File: config.mk
export PLATFORM = asap7
export DESIGN_NAME = axi_lite_arbiter
export DESIGN_NICKNAME = d
export VERILOG_FILES = /design/src/rtl/axi_lite_arbiter.sv
export SDC_FILE = /design/constraint.sdc
export NUM_CORES = 1
export LEC_CHECK = 0
export ABC_CLOCK_PERIOD_IN_PS = 780
export BUFFER_PORTS_ARGS = -buffer_cell BUFx2_ASAP7_75t_R
export CELL_PAD_IN_SITES_DETAIL_PLACEMENT = 1
export CELL_PAD_IN_SITES_GLOBAL_PLACEMENT = 1
export CORE_MARGIN = 0.5
export CORE_UTILIZATION = 24
export CORNER = TC
export CTS_BUF_LIST = BUFx8_ASAP7_75t_R
export DETAILED_ROUTE_END_ITERATION = 8
export GPL_ROUTABILITY_DRIVEN = 1
export PLACE_DENSITY = 0.95
export SETUP_SLACK_MARGIN = 40.0
export SLEW_MARGIN = 20
export SYNTH_ARGS = -nofsm -noshare
export SYNTH_HDL_FRONTEND = slang
export SYNTH_SLANG_ARGS = --single-unit
File: constraint.sdc
# times in ps, capacitances in fF
create_clock -name clk -period 780 [get_ports clk]
set_input_delay 39 -clock clk [delete_from_list [all_inputs] [get_ports clk]]
set_output_delay 39 -clock clk [all_outputs]
set_load 3 [all_outputs]
File: src/rtl/axi_lite_arbiter.sv
// -----------------------------------------------------------------------------
// axi_lite_arbiter
//   Two AXI4-Lite masters (m0 = instruction fetch, m1 = load/store) share one
//   AXI4-Lite slave port. Exactly one transaction (read or write) is in flight
//   at a time. Grant is round-robin when both masters request; responses are
//   returned only to the granted master.
//
// Ports
//   clk, rst         clock, asynchronous active-high reset
//   m0_axi_*         master 0 AXI4-Lite slave-side port (AR, R, AW, W, B)
//   m1_axi_*         master 1 AXI4-Lite slave-side port (AR, R, AW, W, B)
//   s_axi_*          shared master-side port towards the router core port
//   dbg_state        current FSM state (IDLE=0, R_ADDR=1, R_DATA=2,
//                    W_ADDR=3, W_RESP=4)
//
// Handshake semantics: every channel transfers on a cycle where valid and
// ready are both high at posedge clk. Masters hold valid (and payload) stable
// until the handshake. The arbiter never creates or drops a handshake: in the
// active state it wires the granted master's channel straight through, and
// every other channel (and the other master) sees 0.
// -----------------------------------------------------------------------------
module axi_lite_arbiter #(
    parameter int ADDR_W = 32,
    parameter int DATA_W = 32
) (
    input  logic                clk,
    input  logic                rst,

    input  logic [ADDR_W-1:0]   m0_axi_araddr,
    input  logic                m0_axi_arvalid,
    output logic                m0_axi_arready,
    output logic [DATA_W-1:0]   m0_axi_rdata,
    output logic [1:0]          m0_axi_rresp,
    output logic                m0_axi_rvalid,
    input  logic                m0_axi_rready,
    input  logic [ADDR_W-1:0]   m0_axi_awaddr,
    input  logic                m0_axi_awvalid,
    output logic                m0_axi_awready,
    input  logic [DATA_W-1:0]   m0_axi_wdata,
    input  logic [DATA_W/8-1:0] m0_axi_wstrb,
    input  logic                m0_axi_wvalid,
    output logic                m0_axi_wready,
    output logic [1:0]          m0_axi_bresp,
    output logic                m0_axi_bvalid,
    input  logic                m0_axi_bready,

    input  logic [ADDR_W-1:0]   m1_axi_araddr,
    input  logic                m1_axi_arvalid,
    output logic                m1_axi_arready,
    output logic [DATA_W-1:0]   m1_axi_rdata,
    output logic [1:0]          m1_axi_rresp,
    output logic                m1_axi_rvalid,
    input  logic                m1_axi_rready,
    input  logic [ADDR_W-1:0]   m1_axi_awaddr,
    input  logic                m1_axi_awvalid,
    output logic                m1_axi_awready,
    input  logic [DATA_W-1:0]   m1_axi_wdata,
    input  logic [DATA_W/8-1:0] m1_axi_wstrb,
    input  logic                m1_axi_wvalid,
    output logic                m1_axi_wready,
    output logic [1:0]          m1_axi_bresp,
    output logic                m1_axi_bvalid,
    input  logic                m1_axi_bready,

    output logic [ADDR_W-1:0]   s_axi_araddr,
    output logic                s_axi_arvalid,
    input  logic                s_axi_arready,
    input  logic [DATA_W-1:0]   s_axi_rdata,
    input  logic [1:0]          s_axi_rresp,
    input  logic                s_axi_rvalid,
    output logic                s_axi_rready,
    output logic [ADDR_W-1:0]   s_axi_awaddr,
    output logic                s_axi_awvalid,
    input  logic                s_axi_awready,
    output logic [DATA_W-1:0]   s_axi_wdata,
    output logic [DATA_W/8-1:0] s_axi_wstrb,
    output logic                s_axi_wvalid,
    input  logic                s_axi_wready,
    input  logic [1:0]          s_axi_bresp,
    input  logic                s_axi_bvalid,
    output logic                s_axi_bready,

    output logic [2:0]          dbg_state
);

    localparam int STRB_W = DATA_W / 8;

    typedef enum logic [2:0] {
        IDLE   = 3'd0,
        R_ADDR = 3'd1,
        R_DATA = 3'd2,
        W_ADDR = 3'd3,
        W_RESP = 3'd4
    } state_e;

    state_e state_q, state_d;
    logic   grant_q, grant_d;           // 0 = m0, 1 = m1
    logic   last_grant_q, last_grant_d; // master served by the last completed transaction
    logic   aw_done_q, aw_done_d;
    logic   w_done_q, w_done_d;

    assign dbg_state = state_q;

    // Granted master's inputs, selected once so the forwarding logic is
    // written a single time.
    logic [ADDR_W-1:0] g_araddr, g_awaddr;
    logic [DATA_W-1:0] g_wdata;
    logic [STRB_W-1:0] g_wstrb;
    logic              g_arvalid, g_rready, g_awvalid, g_wvalid, g_bready;

    assign g_araddr  = grant_q ? m1_axi_araddr  : m0_axi_araddr;
    assign g_arvalid = grant_q ? m1_axi_arvalid : m0_axi_arvalid;
    assign g_rready  = grant_q ? m1_axi_rready  : m0_axi_rready;
    assign g_awaddr  = grant_q ? m1_axi_awaddr  : m0_axi_awaddr;
    assign g_awvalid = grant_q ? m1_axi_awvalid : m0_axi_awvalid;
    assign g_wdata   = grant_q ? m1_axi_wdata   : m0_axi_wdata;
    assign g_wstrb   = grant_q ? m1_axi_wstrb   : m0_axi_wstrb;
    assign g_wvalid  = grant_q ? m1_axi_wvalid  : m0_axi_wvalid;
    assign g_bready  = grant_q ? m1_axi_bready  : m0_axi_bready;

    // Slave-to-master values before demux onto the granted master.
    logic              fwd_arready, fwd_awready, fwd_wready;
    logic              fwd_rvalid, fwd_bvalid;
    logic [DATA_W-1:0] fwd_rdata;
    logic [1:0]        fwd_rresp, fwd_bresp;

    always_comb begin
        s_axi_araddr  = '0;
        s_axi_arvalid = 1'b0;
        s_axi_rready  = 1'b0;
        s_axi_awaddr  = '0;
        s_axi_awvalid = 1'b0;
        s_axi_wdata   = '0;
        s_axi_wstrb   = '0;
        s_axi_wvalid  = 1'b0;
        s_axi_bready  = 1'b0;
        fwd_arready   = 1'b0;
        fwd_awready   = 1'b0;
        fwd_wready    = 1'b0;
        fwd_rvalid    = 1'b0;
        fwd_rdata     = '0;
        fwd_rresp     = 2'b00;
        fwd_bvalid    = 1'b0;
        fwd_bresp     = 2'b00;

        case (state_q)
            R_ADDR: begin
                s_axi_arvalid = g_arvalid;
                s_axi_araddr  = g_araddr;
                fwd_arready   = s_axi_arready;
            end
            R_DATA: begin
                fwd_rvalid   = s_axi_rvalid;
                fwd_rdata    = s_axi_rdata;
                fwd_rresp    = s_axi_rresp;
                s_axi_rready = g_rready;
            end
            W_ADDR: begin
                // A channel that has already handshaken is closed off so the
                // slave cannot see a second address or data beat.
                if (!aw_done_q) begin
                    s_axi_awvalid = g_awvalid;
                    s_axi_awaddr  = g_awaddr;
                    fwd_awready   = s_axi_awready;
                end
                if (!w_done_q) begin
                    s_axi_wvalid = g_wvalid;
                    s_axi_wdata  = g_wdata;
                    s_axi_wstrb  = g_wstrb;
                    fwd_wready   = s_axi_wready;
                end
            end
            W_RESP: begin
                fwd_bvalid   = s_axi_bvalid;
                fwd_bresp    = s_axi_bresp;
                s_axi_bready = g_bready;
            end
            default: ;
        endcase
    end

    // Demux onto the granted master; the other master sees all zeros.
    assign m0_axi_arready = fwd_arready & ~grant_q;
    assign m1_axi_arready = fwd_arready &  grant_q;
    assign m0_axi_awready = fwd_awready & ~grant_q;
    assign m1_axi_awready = fwd_awready &  grant_q;
    assign m0_axi_wready  = fwd_wready  & ~grant_q;
    assign m1_axi_wready  = fwd_wready  &  grant_q;
    assign m0_axi_rvalid  = fwd_rvalid  & ~grant_q;
    assign m1_axi_rvalid  = fwd_rvalid  &  grant_q;
    assign m0_axi_bvalid  = fwd_bvalid  & ~grant_q;
    assign m1_axi_bvalid  = fwd_bvalid  &  grant_q;
    assign m0_axi_rdata   = grant_q ? '0    : fwd_rdata;
    assign m1_axi_rdata   = grant_q ? fwd_rdata : '0;
    assign m0_axi_rresp   = grant_q ? 2'b00 : fwd_rresp;
    assign m1_axi_rresp   = grant_q ? fwd_rresp : 2'b00;
    assign m0_axi_bresp   = grant_q ? 2'b00 : fwd_bresp;
    assign m1_axi_bresp   = grant_q ? fwd_bresp : 2'b00;

    logic ar_hs, r_hs, aw_hs, w_hs, b_hs;
    logic req0, req1, sel;

    // Slave-side valid/ready are already gated by state, so these are only
    // ever high in the state that owns the channel.
    assign ar_hs = s_axi_arvalid & s_axi_arready;
    assign r_hs  = s_axi_rvalid  & s_axi_rready;
    assign aw_hs = s_axi_awvalid & s_axi_awready;
    assign w_hs  = s_axi_wvalid  & s_axi_wready;
    assign b_hs  = s_axi_bvalid  & s_axi_bready;

    assign req0 = m0_axi_arvalid | m0_axi_awvalid;
    assign req1 = m1_axi_arvalid | m1_axi_awvalid;

    always_comb begin
        state_d      = state_q;
        grant_d      = grant_q;
        last_grant_d = last_grant_q;
        aw_done_d    = aw_done_q;
        w_done_d     = w_done_q;
        sel          = 1'b0;

        case (state_q)
            IDLE: begin
                if (req0 || req1) begin
                    // Contention goes to the master not served last time.
                    sel     = (req0 && req1) ? ~last_grant_q : req1;
                    grant_d = sel;
                    // A pending store is issued before a load from the same
                    // master so the load observes it.
                    if (sel ? m1_axi_awvalid : m0_axi_awvalid)
                        state_d = W_ADDR;
                    else
                        state_d = R_ADDR;
                end
            end
            R_ADDR: begin
                if (ar_hs) state_d = R_DATA;
            end
            R_DATA: begin
                if (r_hs) begin
                    state_d      = IDLE;
                    last_grant_d = grant_q;
                end
            end
            W_ADDR: begin
                aw_done_d = aw_done_q | aw_hs;
                w_done_d  = w_done_q  | w_hs;
                if (aw_done_d && w_done_d) begin
                    state_d   = W_RESP;
                    aw_done_d = 1'b0;
                    w_done_d  = 1'b0;
                end
            end
            W_RESP: begin
                if (b_hs) begin
                    state_d      = IDLE;
                    last_grant_d = grant_q;
                end
            end
            default: state_d = IDLE;
        endcase
    end

    always_ff @(posedge clk or posedge rst) begin
        if (rst) begin
            state_q      <= IDLE;
            grant_q      <= 1'b0;
            last_grant_q <= 1'b1;
            aw_done_q    <= 1'b0;
            w_done_q     <= 1'b0;
        end else begin
            state_q      <= state_d;
            grant_q      <= grant_d;
            last_grant_q <= last_grant_d;
            aw_done_q    <= aw_done_d;
            w_done_q     <= w_done_d;
        end
    end

endmodule

File: asap7_excerpts/config.mk
# Excerpt of asap7/config.mk
# A value set with ?= is a default, which the design's own settings replace.
export DONT_USE_CELLS          = *x1p*_ASAP7* *xp*_ASAP7*
export DONT_USE_CELLS          += SDF* ICG*
export IO_PLACER_H             ?= M4
export IO_PLACER_V             ?= M5
export MIN_ROUTING_LAYER       ?= M2
export MIN_CLK_ROUTING_LAYER   ?= M4
export MAX_ROUTING_LAYER       ?= M7
File: asap7_excerpts/tech.lef
# Excerpt of asap7/lef/asap7_tech_1x_201209.lef
LAYER M1
  TYPE ROUTING ;
  DIRECTION VERTICAL ;
  PITCH 0.036 ;
  WIDTH 0.018 ;
END M1
LAYER M2
  TYPE ROUTING ;
  DIRECTION HORIZONTAL ;
  WIDTH 0.018 ;
  PITCH 0.045 0.036 ;
END M2
LAYER M3
  TYPE ROUTING ;
  DIRECTION VERTICAL ;
  PITCH 0.036 ;
  WIDTH 0.018 ;
END M3
LAYER M4
  TYPE ROUTING ;
  DIRECTION HORIZONTAL ;
  PITCH 0.048 ;
  WIDTH 0.024 ;
END M4
LAYER M5
  TYPE ROUTING ;
  DIRECTION VERTICAL ;
  PITCH 0.048 ;
  WIDTH 0.024 ;
END M5
LAYER M6
  TYPE ROUTING ;
  DIRECTION HORIZONTAL ;
  PITCH 0.064 ;
  WIDTH 0.032 ;
END M6
LAYER M7
  TYPE ROUTING ;
  DIRECTION VERTICAL ;
  PITCH 0.064 ;
  WIDTH 0.032 ;
  TYPE ROUTING ;
  DIRECTION VERTICAL ;
END M7
# Excerpt of asap7/lef/asap7sc7p5t_28_R_1x_220121a.lef
SITE asap7sc7p5t
  CLASS CORE ;
  SIZE 0.054 BY 0.270 ;
END asap7sc7p5t
File: asap7_excerpts/setRC.tcl
# Excerpt of asap7/setRC.tcl
# kohm/um and fF/um, for estimates until the routed wires are extracted.
set_layer_rc -layer M2 -resistance 4.62311E-02 -capacitance 1.84542E-01
set_layer_rc -layer M3 -resistance 3.63251E-02 -capacitance 1.53955E-01
set_layer_rc -layer M4 -resistance 2.03083E-02 -capacitance 1.89434E-01
set_layer_rc -layer M5 -resistance 1.93005E-02 -capacitance 1.71593E-01
set_layer_rc -layer M6 -resistance 1.18619E-02 -capacitance 1.76146E-01
set_layer_rc -layer M7 -resistance 1.25311E-02 -capacitance 1.47030E-01
set_wire_rc -signal -resistance 3.23151E-02 -capacitance 1.73323E-01
set_wire_rc -clock -resistance 5.13971E-02 -capacitance 1.44549E-01
File: asap7_excerpts/cells.lib
/* Parts of the Liberty data used for synthesis and timing (excerpt, values as in the source). It
   holds, for a selection of cell families, the type with the most total area after synthesis of run
   1. Some cells of the worst setup path after layout of run 1 are included. Delay tables are given
   for some arcs of that path, cut to the rows and columns near its slews and loads. Where several
   tables fit an arc's edges, the slowest sets its delay; tables that set no delay on this path are
   left out. Further tables are examples, with their first few index points only. All files have the
   units and conditions of the first. Other cells, attributes and tables are omitted. */
/* asap7/lib/NLDM/asap7sc7p5t_AO_RVT_TT_nldm_211120.lib.gz */
library (asap7sc7p5t_AO_RVT_TT_nldm_211120) {
  delay_model : table_lookup;
  capacitive_load_unit (1,ff);
  leakage_power_unit : "1pW";
  time_unit : "1ps";
  voltage_unit : "1V";
  nom_temperature : 25;
  nom_voltage : 0.7;
  operating_conditions (PVT_0P7V_25C) {
    process : 1;
    temperature : 25;
    voltage : 0.7;
  }
  lu_table_template (delay_template_7x7_x1) {
    variable_1 : input_net_transition;
    variable_2 : total_output_net_capacitance;
  }
  power_lut_template (power_template_7x7_x1) {
    variable_1 : input_transition_time;
    variable_2 : total_output_net_capacitance;
  }
  cell (AO21x1_ASAP7_75t_R) {
    area : 0.08748;
    leakage_power () {
      value : 121.333;
    }
    pin (Y) {
      direction : output;
      function : "(A1 * A2) + (B)";
      timing () {
        related_pin : "B";
        timing_sense : positive_unate;
        timing_type : combinational;
        when : "(!A1 * A2)";
        cell_fall (delay_template_7x7_x1) {
          index_1 ("10, 20, 40");
          index_2 ("0.72, 1.44, 2.88, 5.76");
          values ( \
            "22.0584, 25.1099, 30.3734, 40.0511", \
            "24.6174, 27.6486, 32.9208, 42.6057", \
            "28.9417, 32.0751, 37.433, 47.1668" \
          );
        }
      }
      internal_power () {
        related_pin : "B";
        when : "(!A1 * !A2)";
        rise_power (power_template_7x7_x1) {
          index_1 ("5, 10, 20");
          index_2 ("0.72, 1.44, 2.88");
          values ( \
            "0.101072, 0.105126, 0.108445", \
            "0.096912, 0.100737, 0.104178", \
            "0.092836, 0.0960597, 0.100402" \
          );
        }
      }
    }
    pin (A1) {
      direction : input;
      capacitance : 0.556025;
    }
    pin (A2) {
      direction : input;
      capacitance : 0.57002;
    }
    pin (B) {
      direction : input;
      capacitance : 0.570737;
    }
  }
}
/* asap7/lib/NLDM/asap7sc7p5t_INVBUF_RVT_TT_nldm_220122.lib.gz */
library (asap7sc7p5t_INVBUF_RVT_TT_nldm_211120) {
  lu_table_template (delay_template_7x7_x1) {
    variable_1 : input_net_transition;
    variable_2 : total_output_net_capacitance;
  }
  cell (BUFx2_ASAP7_75t_R) {
    area : 0.0729;
    leakage_power () {
      value : 136.426;
    }
    pin (Y) {
      direction : output;
      function : "A";
      timing () {
        related_pin : "A";
        timing_sense : positive_unate;
        timing_type : combinational;
        cell_fall (delay_template_7x7_x1) {
          index_1 ("10, 20");
          index_2 ("2.88, 5.76, 11.52");
          values ( \
            "23.2247, 28.4881, 38.1668", \
            "26.8191, 32.0155, 41.7962" \
          );
        }
      }
    }
    pin (A) {
      direction : input;
      capacitance : 0.534279;
    }
  }
  cell (BUFx6f_ASAP7_75t_R) {
    area : 0.1458;
    pin (Y) {
      direction : output;
      function : "A";
      timing () {
        related_pin : "A";
        timing_sense : positive_unate;
        timing_type : combinational;
        cell_fall (delay_template_7x7_x1) {
          index_1 ("20, 40, 80");
          index_2 ("92.16, 184.32");
          values ( \
            "72.028, 122.543", \
            "78.4474, 128.971", \
            "87.2891, 137.748" \
          );
        }
      }
    }
    pin (A) {
      direction : input;
      capacitance : 1.20287;
    }
  }
}
/* asap7/lib/NLDM/asap7sc7p5t_SEQ_RVT_TT_nldm_220123.lib */
library (asap7sc7p5t_SEQ_RVT_TT_nldm_220123) {
  lu_table_template (delay_template_7x7) {
    variable_1 : input_net_transition;
    variable_2 : total_output_net_capacitance;
  }
  cell (DFFASRHQNx1_ASAP7_75t_R) {
    area : 0.37908;
    leakage_power () {
      value : 288.555;
    }
    pin (QN) {
      direction : output;
      function : "IQN";
      timing () {
        related_pin : "CLK";
        timing_sense : non_unate;
        timing_type : rising_edge;
        cell_fall (delay_template_7x7) {
          index_1 ("10, 20");
          index_2 ("2.88, 5.76, 11.52");
          values ( \
            "68.9454, 82.3745, 103.994", \
            "72.3062, 85.7377, 107.359" \
          );
        }
      }
    }
    pin (CLK) {
      direction : input;
      capacitance : 0.462899;
    }
    pin (D) {
      direction : input;
      capacitance : 0.561679;
    }
    pin (RESETN) {
      direction : input;
      capacitance : 0.73979;
    }
    pin (SETN) {
      direction : input;
      capacitance : 1.07945;
    }
    ff (IQN,IQNN) {
      clear : "!SETN";
      clocked_on : "CLK";
      next_state : "!D";
      preset : "!RESETN";
    }
  }
}
/* asap7/lib/NLDM/asap7sc7p5t_SIMPLE_RVT_TT_nldm_211120.lib.gz */
library (asap7sc7p5t_SIMPLE_RVT_TT_nldm_211120) {
  lu_table_template (delay_template_7x7_x1) {
    variable_1 : input_net_transition;
    variable_2 : total_output_net_capacitance;
  }
  power_lut_template (power_template_7x7_x1) {
    variable_1 : input_transition_time;
    variable_2 : total_output_net_capacitance;
  }
  cell (AND2x2_ASAP7_75t_R) {
    area : 0.08748;
    pin (Y) {
      direction : output;
      function : "(A * B)";
      timing () {
        related_pin : "A";
        timing_sense : positive_unate;
        timing_type : combinational;
        cell_fall (delay_template_7x7_x1) {
          index_1 ("20, 40, 80, 160, 320");
          index_2 ("1.44, 2.88");
          values ( \
            "25.4196, 28.5315", \
            "32.0602, 35.2617", \
            "42.0096, 45.4473", \
            "56.0245, 59.8294", \
            "75.3548, 79.7091" \
          );
        }
      }
    }
    pin (A) {
      direction : input;
      capacitance : 0.483326;
    }
    pin (B) {
      direction : input;
      capacitance : 0.526322;
    }
  }
  cell (AND3x1_ASAP7_75t_R) {
    area : 0.08748;
    leakage_power () {
      value : 100.76;
    }
    pin (Y) {
      direction : output;
      function : "(A * B * C)";
      internal_power () {
        related_pin : "C";
        rise_power (power_template_7x7_x1) {
          index_1 ("5, 10");
          index_2 ("0.72, 1.44, 2.88");
          values ( \
            "0.0961498, 0.100344, 0.104852", \
            "0.092988, 0.09699, 0.101525" \
          );
        }
      }
    }
    pin (A) {
      direction : input;
      capacitance : 0.589755;
    }
    pin (B) {
      direction : input;
      capacitance : 0.553015;
    }
    pin (C) {
      direction : input;
      capacitance : 0.55229;
    }
  }
  cell (NAND2x1_ASAP7_75t_R) {
    area : 0.08748;
    leakage_power () {
      value : 91.2355;
    }
    pin (Y) {
      direction : output;
      function : "(!A) + (!B)";
    }
    pin (A) {
      direction : input;
      capacitance : 0.990183;
    }
    pin (B) {
      direction : input;
      capacitance : 0.990331;
    }
  }
}
Cells and area after synthesis of run 1, for the excerpt's cell types --
Instances and area:
- AND3x1 | count 155, area of all instances 13.559 µm²
- AND2x2 | count 142, area of all instances 12.422 µm²
- AO21x1 | count 107, area of all instances 9.360 µm²
- BUFx2 | count 56, area of all instances 4.082 µm²
- DFFASRHQNx1 | count 7, area of all instances 2.654 µm²
- NAND2x1 | count 7, area of all instances 0.612 µm²
- BUFx6f | count 2, area of all instances 0.292 µm²
- other types (23) | count 38, area of all instances 3.995 µm²
- all cells | count 514, area of all instances 46.977 µm²

Worst setup path after layout of run 1, arc by arc --
With extracted wires. A load is pins plus wire; the timer also models wire resistance, so a delay can differ from the table's value at that load.
Launch: kind reg-to-output, launch clock arrival 41.9 ps
Arc by arc:
- DFFASRHQNx1 | timing arc CLK->QN, transitions rise->fall, wire delay to the input 0.0 ps, slew at the input 10.6 ps, fanout 2, load 3.79 fF, cell delay 73.2 ps, output arrival 115.1 ps
- BUFx6f | timing arc A->Y, transitions fall->fall, wire delay to the input 0.2 ps, slew at the input 45.4 ps, fanout 147, load 94.58 fF, cell delay 41.0 ps, output arrival 156.3 ps
- AND2x2 | timing arc A->Y, transitions fall->fall, wire delay to the input 135.5 ps, slew at the input 427.2 ps, fanout 1, load 0.60 fF, cell delay 85.6 ps, output arrival 377.3 ps
- AO21x1 | timing arc B->Y, transitions fall->fall, wire delay to the input 0.0 ps, slew at the input 19.7 ps, fanout 2, load 2.61 fF, cell delay 31.8 ps, output arrival 409.2 ps
- AND2x2 | timing arc A->Y, transitions fall->fall, wire delay to the input 0.1 ps, slew at the input 24.8 ps, fanout 1, load 0.57 fF, cell delay 25.1 ps, output arrival 434.4 ps
- BUFx2 | timing arc A->Y, transitions fall->fall, wire delay to the input 0.0 ps, slew at the input 12.3 ps, fanout 1, load 3.32 fF, cell delay 24.7 ps, output arrival 459.1 ps
At the end point: data arrival time 459.5 ps, data required time 741.0 ps, setup slack 281.5 ps

==> metrics.cfg, run 1 <==
[placement]
io_buffers = 442
dp_hpwl_mm = 1.81
placedCellCount = 1009
place_congestion = 0.613

[timing]
fin_crit_sh = 0.639
drv_slew = 95
finClkSkew_ps = 0.783
final_hold_viol_count = 0
worstMarginPinSlew_ps = 448
rsz0062_at_grt = no
fmax_mhz = 2010
relSlewSlack = -0.400
post-route-min-period_ps = 498
setup_viol = 0
tns_ps = 0

[floorplan]
core_area_um2 = 192
dieArea_um2 = 225
dieWidth_um = 15.0
ios = 443
chipHeight_um = 15.0
rows = 51
initial_utilization = 0.245

[flow_run]
drv_cap = 0

[synth]
yosys.area.top_type_share = 0.289
syn_inst = 514
avgSynthCellArea_um2 = 0.0914
synth_warnings = 1
synthDistinctLibCells = 30
synthFlopType = DFFASRHQNx1
ys_ff_latch = 7
async_flop_share = 1.00
ys_seq_area_frac = 0.0565
yosysTopAreaCell = AND3x1
synth_area_um2 = 47.0
netlist_top_cells_area = AND3x1 29%, AND2x2 26%, AO21x1 20%, BUFx2 8.7%, DFFASRHQNx1 5.6%

[setup_path]
startpoint_type = flop
r2r-start = grant_q
critical_path.top_delay_family = simple AND/OR/NAND/NOR gates
cpPeakStageDelay_ps = 86
cp_slowest_cell = AND2x2
critPathKind = flop to output pin
crit_path_end_kind = output pin
timing.rr.end = last_grant_q
r2r_cells = 7
crit_top_cell = AND2x2
crit_cells = 5
crit_chain = BUFx6f > AND2x2 > AO21x1 > AND2x2 > BUFx2
crit_fanout = 147
required_ps = 741
cp_num_buf_inv = 2
regToRegSetupSlack_ps = 295
cp_data_arrival_time_ps = 459

[grt]
globalRouteOverflowTotal = 0
use_m2 = 0.229
use_m3 = 0.206
grt_pass1_vias = 6533
busiest_layer = M2
track_usage = 0.112
grt_pass1_wl_mm = 3.30
grt_util_m4 = 0.0740
grt_max_degree = 148

[clocking]
clk_latency_ps = 42
cts_setup_buffers = 0
cts.sinks = 7
cts-hold-fix-buffers = 0
clockRootBuffer = BUFx8
cts.clk_slew.worst_paths_ps = 11
post_cts_resized = 0
numCtsBuffers = 3
cts_tree = built
cts_buffer_depth = 2
htreeDepth = 1

[route]
dr.first_iter.drc_count = 160
firstDrtPassIters = 4
vias_per_cell = 6.59
routedWlPerCell_um = 2.20
drc = 0
dr_total_vias = 6672
ant_nets = 0
wl_mm = 2.23

[power]
p_leak_nw = 78.2
vdd_ir_drop_max_mv = 2.20
p_per_area_nw_per_um2 = 6450

[run_status]
status = finished with violations
violations = slew limit

[finish]
multi_input_area_um2 = 39.2
diodes = 0
drive_gt1_frac = 0.668
area_growth_pct = 68.2
regArea_um2 = 2.65
final_cells = 1013
num-nets-final = 1165
nFillCells = 1497

[worst_hold_path]
min-delay-path-class = input pin to asynchronous set/reset pin

-- kinds of logic after synthesis --
logic type      Yosys count  share of synthesized area
simple gates            313                      0.590
buf+inv                  69                      0.108
flops                     7                     0.0565
compound gates          124                      0.244
other cells               1                   0.000931
-- where the power goes --
group          internal (W)  leakage [nW]  total (W)  switching, W
registers         0.0000175          1.19  0.0000255    0.00000801
clock network     0.0000133         0.767  0.0000184    0.00000511
logic              0.000215          76.2   0.000466      0.000251
total              0.000246          78.2   0.000509      0.000264
-- how the worst max path moves through the flow --
stage                 start               to
6_report            grant_q     s_axi_rready
5_1_grt             grant_q   s_axi_wdata[7]
4_1_cts             grant_q   s_axi_wdata[4]
3_3_place_gp        grant_q   s_axi_wdata[5]
3_5_place_dp        grant_q   s_axi_wdata[5]
2_1_floorplan  dbg_state[1]  m0_axi_rdata[0]
-- Yosys cell counts (2+ instances only) --
| master | instances |
|---|---|
| OAI21x1 | 4 |
| BUFx6f | 2 |
| INVx2 | 2 |
| AO32x2 | 2 |
| AND2x2 | 142 |
| AO22x2 | 2 |
| AND3x1 | 155 |
| INVx1 | 5 |
| BUFx2 | 56 |
| DFFASRHQNx1 | 7 |
| AOI21x1 | 2 |
| NAND2x1 | 7 |
| BUFx3 | 3 |
| NOR2x1 | 3 |
| AO21x1 | 107 |
-- routing by layer --
| metal | vias up | routed length, um | share of wire |
|---|---|---|---|
| M1 | 2553 | - | - |
| M2 | 3298 | 749 | 0.34 |
| M3 | 633 | 956 | 0.43 |
| M4 | 186 | 376 | 0.17 |
| M5 | 2 | 150 | 0.067 |
| M6 | 0 | 0 | 0 |
| M7 | - | 0 | 0 |
-- worst reg2reg max path, stage delays in order (launching register included) --
cell         delay, ps
DFFASRHQNx1         73
BUFx6f              41
AND2x2             214
AO21x1              31
NAND2x1             26
AOI22x1             18
OA211x2             48
AOI21x1             16
-- metrics by stage --
step / util / hold WS, ps / cell area, um2 / setup slack (ps) / total power [W]
final: 0.412 / 11.1 / 79.0 / 282 / 0.000509
after detailed placement: 0.409 / 55.7 / 78.4 / 400 / 0.000485
after floorplan: - / 33.2 / 47.2 / 506 / 0.000396
after CTS: 0.412 / 11.4 / 79.0 / 353 / 0.000504
after global routing: 0.412 / 13.0 / 79.0 / 308 / 0.000524
after global placement: 0.409 / 54.1 / 78.4 / 399 / 0.000480
-- flip-flops by register name, summed over array words and instances (netlist names) --
name          cells
aw_done_q         1
grant_q           1
last_grant_q      1
dbg_state         3
w_done_q          1
-- layout make-up --
cell class                 count  share of cell area
multi-input combinational    437               0.496
timing repair buffer         448               0.415
tap                          102              0.0377
sequential                     7              0.0336
clock buffer                   3             0.00664
inverter                       8             0.00591
tie                            7             0.00388
clock inverter                 1            0.000738
-- layout by cell type, fill, tap and decap left out, types with 2 or more instances in the layout --
| cell | netlist | layout |
|---|---|---|
| AOI21x1 | 2 | 2 |
| AND2x2 | 142 | 142 |
| INVx2 | 2 | 2 |
| BUFx2 | 56 | 442 |
| TIEHIx1 | 1 | 7 |
| NOR2x1 | 3 | 3 |
| INVx1 | 5 | 5 |
| OAI21x1 | 4 | 4 |
| AO32x2 | 2 | 2 |
| AND3x1 | 155 | 155 |
| AO22x2 | 2 | 2 |
| AO21x1 | 107 | 107 |
| DFFASRHQNx1 | 7 | 7 |
| BUFx8 | 0 | 3 |
| BUFx3 | 3 | 5 |
| NAND2x1 | 7 | 7 |
(Power assumes the default switching activity.)
==> inputs of run 2 (changes only) <==
--- a/config.mk
+++ b/config.mk
@@ -5,17 +5,17 @@
 export SDC_FILE = /design/constraint.sdc
 export NUM_CORES = 1
 export LEC_CHECK = 0
-export ABC_CLOCK_PERIOD_IN_PS = 780
+export ABC_CLOCK_PERIOD_IN_PS = 455
 export BUFFER_PORTS_ARGS = -buffer_cell BUFx2_ASAP7_75t_R
 export CELL_PAD_IN_SITES_DETAIL_PLACEMENT = 1
 export CELL_PAD_IN_SITES_GLOBAL_PLACEMENT = 1
 export CORE_MARGIN = 0.5
-export CORE_UTILIZATION = 24
+export CORE_UTILIZATION = 20
 export CORNER = TC
 export CTS_BUF_LIST = BUFx8_ASAP7_75t_R
 export DETAILED_ROUTE_END_ITERATION = 8
 export GPL_ROUTABILITY_DRIVEN = 1
-export PLACE_DENSITY = 0.95
+export PLACE_DENSITY = 0.91
 export SETUP_SLACK_MARGIN = 40.0
 export SLEW_MARGIN = 20
 export SYNTH_ARGS = -nofsm -noshare
==> constraint.sdc (replaced) <==
# times in ps, capacitances in fF
create_clock -name clk -period 455 [get_ports clk]
set_input_delay 22.75 -clock clk [delete_from_list [all_inputs] [get_ports clk]]
set_output_delay 22.75 -clock clk [all_outputs]
set_load 3 [all_outputs]
==> metrics.cfg, run 2 (synthesized netlist as in run 1, its figures left out) <==
[run_status]
status = complete, no violations  ; was finished with violations

[grt]
grt_pass1_vias = 6550  ; was 6533
globalRouteOverflowTotal = 0  ; unchanged
grt_max_degree = 83  ; was 148
track_usage = 0.0927  ; was 0.112
grt_pass1_wl_mm = 3.22  ; was 3.30 mm

[floorplan]
dieArea_um2 = 267  ; was 225 um2
ios = 443  ; unchanged
rows = 56  ; was 51
chipHeight_um = 16.3  ; was 15.0 um
core_area_um2 = 231  ; was 192 um2
initial_utilization = 0.203  ; was 0.245
dieWidth_um = 16.3  ; was 15.0 um

[clocking]
cts.sinks = 7  ; unchanged
cts_buffer_depth = 2  ; unchanged
post_cts_resized = 0  ; unchanged
cts.clk_slew.worst_paths_ps = 10  ; was 11 ps
clockRootBuffer = BUFx8  ; unchanged
cts_tree = built  ; unchanged
clk_latency_ps = 42  ; about the same
cts_setup_buffers = 0  ; unchanged
numCtsBuffers = 3  ; unchanged
htreeDepth = 1  ; unchanged
cts-hold-fix-buffers = 1  ; was 0

[route]
wl_mm = 2.17  ; was 2.23 mm
wl_m4_um = 346  ; was 376 um
dr_total_vias = 6558  ; was 6672
wl_m3_um = 938  ; was 956 um
firstDrtPassIters = 3  ; was 4
drc = 0  ; unchanged
drt-m2-wl_um = 710  ; was 749 um
ant_nets = 0  ; unchanged
vias_per_cell = 6.38  ; was 6.59
dr.first_iter.drc_count = 72  ; was 160
routedWlPerCell_um = 2.11  ; was 2.20 um

[finish]
diodes = 0  ; unchanged
final_cells = 1028  ; was 1013
regArea_um2 = 2.65  ; unchanged
area_growth_pct = 70.1  ; was 68.2%
nFillCells = 1646  ; was 1497
multi_input_area_um2 = 39.2  ; unchanged
num-nets-final = 1170  ; was 1165
layout_commonest_cell = BUFx2  ; unchanged
drive_gt1_frac = 0.669  ; was 0.668
mostFrequentLayoutCells = 443 x BUFx2, 155 x AND3x1, 142 x AND2x2  ; was 442 x BUFx2, 155 x AND3x1, 142 x AND2x2
largest_reg_flops = 3  ; unchanged

[placement]
dp_worst_setup_slack_ps = 127  ; was 400 ps
dp_hpwl_mm = 1.80  ; was 1.81 mm
place_congestion = 0.617  ; was 0.613
io_buffers = 442  ; unchanged
placedCellCount = 1023  ; was 1009

[power]
vdd_ir_drop_max_mv = 3.58  ; was 2.20 mV
p_per_area_nw_per_um2 = 10900  ; was 6450 nW/um2
p_leak_nw = 79.2  ; was 78.2 nW

[timing]
final.setup.worst_slack_ps = 84.3  ; was 282 ps
final_hold_viol_count = 0  ; unchanged
post-route-min-period_ps = 371
fmax_mhz = 2700
relSlewSlack = 0.411  ; was -0.400
rsz0062_at_grt = no  ; unchanged
drv_slew = 0  ; was 95
fin_crit_sh = 0.815
worstMarginPinSlew_ps = 189  ; was 448 ps
setup_viol = 0  ; unchanged
tns_ps = 0  ; unchanged
finClkSkew_ps = 0.667  ; was 0.783 ps

[worst_hold_path]
min-delay-path-class = input pin to asynchronous set/reset pin  ; unchanged

[setup_path]
startpoint_type = flop  ; unchanged
crit_path_end_kind = output pin  ; unchanged
startpoint = dbg_state[0]  ; was grant_q
critPathKind = flop to output pin  ; unchanged
crit_fanout = 23  ; was 147
cp_data_arrival_time_ps = 348  ; was 459 ps
required_ps = 432  ; was 741 ps
r2r-start = grant_q  ; unchanged

[flow_run]
drv_cap = 0  ; unchanged

run 2: cell types whose count changed in the layout (fill, tap and decap cells not counted):
cell / change
INVx1: +1
BUFx10: +1
BUFx3: +1
BUFx2: +1
BUFx6f: +2
INVx2: -1
run 2: final timing paths:
path | depth (start not counted) | slack (ps) | to
min | 3 | 14 | dbg_state[0]
min in group clk | 3 | 25 | dbg_state[2]
min reg2reg | 1 | 68 | last_grant_q
max reg2reg | 7 | 100 | last_grant_q
max | 6 | 84 | m1_axi_awready
max in group asynchronous | 3 | 404 | last_grant_q
run 2: final cells by class:
| cell class | instances | share of cell area |
|---|---|---|
| multi-input cells | 437 | 0.491 |
| clock buffers | 3 | 0.00657 |
| well taps | 112 | 0.0409 |
| flip-flops and latches | 7 | 0.0332 |
| inverters | 8 | 0.00584 |
| repair buffers | 453 | 0.419 |
| tie cells | 7 | 0.00383 |
| clock inverters | 1 | 0.000547 |
run 2: worst max-delay path: stages (launching register included):
cell         delay [ps]
DFFASRHQNx1          92
INVx5                15
AND3x2               60
BUFx3                51
AND2x2               33
AND3x1               25
BUFx2                25
run 2: per-layer routing:
metal / share of wire / global-route usage / vias to the layer above
M4: 0.16 / 0.0609 / 221
M6: 0.00046 / 0 / 0
M1: - / - / 2563
M7: 0 / 0 / -
M2: 0.33 / 0.181 / 3153
M3: 0.43 / 0.176 / 617
M5: 0.080 / 0.0382 / 4
run 2: through the flow:
step	cell area, um2	total power (W)	hold WS [ps]	util
after global placement	79.3	0.000834	42.1	0.343
after floorplan	47.2	0.000679	16.9	-
after detailed placement	79.3	0.000843	42.5	0.343
final	79.9	0.000870	14.2	0.346
after global routing	79.9	0.000908	16.5	0.346
after CTS	79.9	0.000874	15.3	0.346
run 2: report_power, final:
part / leakage, nW / total, W / switching, W / internal (W)
Clock: 0.742 / 0.0000304 / 0.00000779 / 0.0000226
Combinational: 77.3 / 0.000795 / 0.000430 / 0.000365
Sequential: 1.19 / 0.0000452 / 0.0000151 / 0.0000301
Total: 79.2 / 0.000870 / 0.000453 / 0.000417
==> inputs of run 3 (changes only) <==
--- a/config.mk
+++ b/config.mk
@@ -5,7 +5,7 @@
 export SDC_FILE = /design/constraint.sdc
 export NUM_CORES = 1
 export LEC_CHECK = 0
-export ABC_CLOCK_PERIOD_IN_PS = 455
+export ABC_CLOCK_PERIOD_IN_PS = 300
 export BUFFER_PORTS_ARGS = -buffer_cell BUFx2_ASAP7_75t_R
 export CELL_PAD_IN_SITES_DETAIL_PLACEMENT = 1
 export CELL_PAD_IN_SITES_GLOBAL_PLACEMENT = 1
==> constraint.sdc (replaced) <==
# times in ps, capacitances in fF
create_clock -name clk -period 300 [get_ports clk]
set_input_delay 15 -clock clk [delete_from_list [all_inputs] [get_ports clk]]
set_output_delay 15 -clock clk [all_outputs]
set_load 3 [all_outputs]
==> metrics.cfg, run 3 (synthesized netlist as in run 1, its figures left out) <==
[route]
routedWlPerCell_um = 2.43  ; was 2.11 um
wl_mm = 2.66  ; was 2.17 mm
ant_nets = 0  ; unchanged
dr_total_vias = 7135  ; was 6558
vias_per_cell = 6.50  ; was 6.38
dr.first_iter.drc_count = 85  ; was 72
firstDrtPassIters = 4  ; was 3
drc = 0  ; unchanged

[grt]
globalRouteOverflowTotal = 0  ; unchanged
grt_pass1_vias = 7090  ; was 6550
grt_max_degree = 39  ; was 83
track_usage = 0.108  ; was 0.0927
grt_pass1_wl_mm = 3.63  ; was 3.22 mm

[finish]
mostFrequentLayoutCells = 348 x BUFx2, 153 x AND3x1, 108 x AND2x2  ; was 443 x BUFx2, 155 x AND3x1, 142 x AND2x2
final_cell_area_um2 = 97.1  ; was 79.9 um2
diodes = 0  ; unchanged
nFillCells = 1654  ; was 1646
largest_reg_flops = 3  ; unchanged
final_cells = 1098  ; was 1028
num-nets-final = 1240  ; was 1170
layout_commonest_cell = BUFx2  ; unchanged
area_growth_pct = 107  ; was 70.1%
drive_gt1_frac = 0.697  ; was 0.669

[timing]
setup_viol = 0  ; unchanged
final.setup.worst_slack_ps = 10.8  ; was 84.3 ps
drv_slew = 0  ; unchanged
rsz0062_at_grt = yes  ; was no
post-route-min-period_ps = 289
tns_ps = 0  ; unchanged
relSlewSlack = 0.668  ; was 0.411
worstMarginPinSlew_ps = 106  ; was 189 ps
whs_ps = 5.13  ; was 14.2 ps
final_hold_viol_count = 0  ; unchanged
finClkSkew_ps = 1.18  ; was 0.667 ps
fmax_mhz = 3460
fin_crit_sh = 0.964

[setup_path]
crit_chain = BUFx10 > BUFx12f > AND2x2 > AO21x1 > AND3x1 > BUFx2  ; was INVx5 > AND3x2 > BUFx3 > AND2x2 > AND3x1 > BUFx2
regToRegSetupSlack_ps = 13  ; was 100 ps
cp_slowest_cell = DFFASRHQNx1  ; unchanged
timing.rr.end = dbg_state[1]  ; was last_grant_q
crit_fanout = 34  ; was 23
cpPeakStageDelay_ps = 63  ; was 92 ps
cp_data_arrival_time_ps = 274  ; was 348 ps
startpoint_type = flop  ; unchanged
r2r_cells = 8  ; was 7
startpoint = grant_q  ; was dbg_state[0]
cp-endpoint = s_axi_wdata[4]  ; was m1_axi_awready
crit_path_end_kind = output pin  ; unchanged
critPathKind = flop to output pin  ; unchanged
required_ps = 285  ; was 432 ps
r2r-start = grant_q  ; unchanged

[power]
p_per_area_nw_per_um2 = 19400  ; was 10900 nW/um2
vdd_ir_drop_max_mv = 6.33  ; was 3.58 mV
p_leak_nw = 114  ; was 79.2 nW

[floorplan]
initial_utilization = 0.203  ; unchanged
core_area_um2 = 231  ; unchanged
ios = 443  ; unchanged
dieArea_um2 = 267  ; unchanged
rows = 56  ; unchanged
dieWidth_um = 16.3  ; unchanged
chipHeight_um = 16.3  ; unchanged

[clocking]
cts_buffer_depth = 2  ; unchanged
cts.clk_slew.worst_paths_ps = 11  ; was 10 ps
cts_tree = built  ; unchanged
clockRootBuffer = BUFx8  ; unchanged
numCtsBuffers = 3  ; unchanged
cts.sinks = 7  ; unchanged
htreeDepth = 1  ; unchanged
clk_latency_ps = 43  ; was 42 ps

[placement]
dp_worst_setup_slack_ps = 27.6  ; was 127 ps
placedCellCount = 1032  ; was 1023
io_buffers = 442  ; unchanged
dp_hpwl_mm = 1.87  ; was 1.80 mm
place_congestion = 0.635  ; was 0.617
placedInstanceArea_um2 = 80.1  ; was 79.3 um2

[run_status]
status = complete, no violations  ; unchanged

[worst_hold_path]
min-delay-path-class = input pin to asynchronous set/reset pin  ; unchanged

[flow_run]
drv_cap = 0  ; unchanged

[run 3: area by class of cell]
| cell class | instances | area (um2) | area share |
|---|---|---|---|
| tie | 7 | 0.306 | 0.00315 |
| timing repair inverter | 2 | 0.190 | 0.00195 |
| clock buffer | 3 | 0.525 | 0.00541 |
| tap | 112 | 3.27 | 0.0336 |
| clock inverter | 1 | 0.0437 | 0.000451 |
| multi-input combinational | 438 | 41.8 | 0.431 |
| inverter | 8 | 0.525 | 0.00541 |
| timing repair buffer | 520 | 47.7 | 0.492 |
| sequential | 7 | 2.65 | 0.0273 |
[run 3: metrics by stage]
stage                     utilization  total power [W]
after detailed placement        0.347          0.00130
after global placement          0.347          0.00129
after CTS                       0.392          0.00169
after global routing            0.420          0.00195
after floorplan                     -          0.00103
final                           0.420          0.00188
[run 3: worst max-delay path, delay by kind of cell, from the launching register on]
| kind | cells | cell delay, ps |
|---|---|---|
| flip-flops | 1 | 63 |
| buffers and inverters | 3 | 89 |
| AO/OA/AOI/OAI | 1 | 22 |
| AND/OR/NAND/NOR | 2 | 46 |
[run 3: worst min path at each step]
stage / slack, ps / cells past startpoint / to / start
after floorplan: 9 / 1 / aw_done_q / rst
after global placement: 35 / 2 / aw_done_q / rst
after detailed placement: 35 / 2 / aw_done_q / rst
after CTS: 6 / 3 / aw_done_q / rst
after global routing: 10 / 3 / aw_done_q / rst
final: 5 / 3 / aw_done_q / rst
[run 3: report_power, final]
group / internal (W) / switching, W / total [W]
clock network: 0.0000343 / 0.0000141 / 0.0000484
registers: 0.0000455 / 0.0000100 / 0.0000555
logic: 0.000964 / 0.000814 / 0.00178
[run 3: timing repair]
action,4_1_cts,5_1_grt
endpoints found under the hold margin,7,0
gates resized for setup,148,128
setup buffers,18,15
cloned,21,7
setup endpoints to repair,185,192
hold buffers,1,0
pin swaps,42,39
[run 3: metal layers]
metal  vias to the layer above  share of wire  GRT usage  wire length [um]
M7                           -              0          0                 0
M6                           0              0          0                 0
M5                           2          0.069     0.0407               185
M4                         212           0.15     0.0571               388
M3                         668           0.46      0.219              1220
M2                        3548           0.32      0.211               865
M1                        2705              -          -                 -
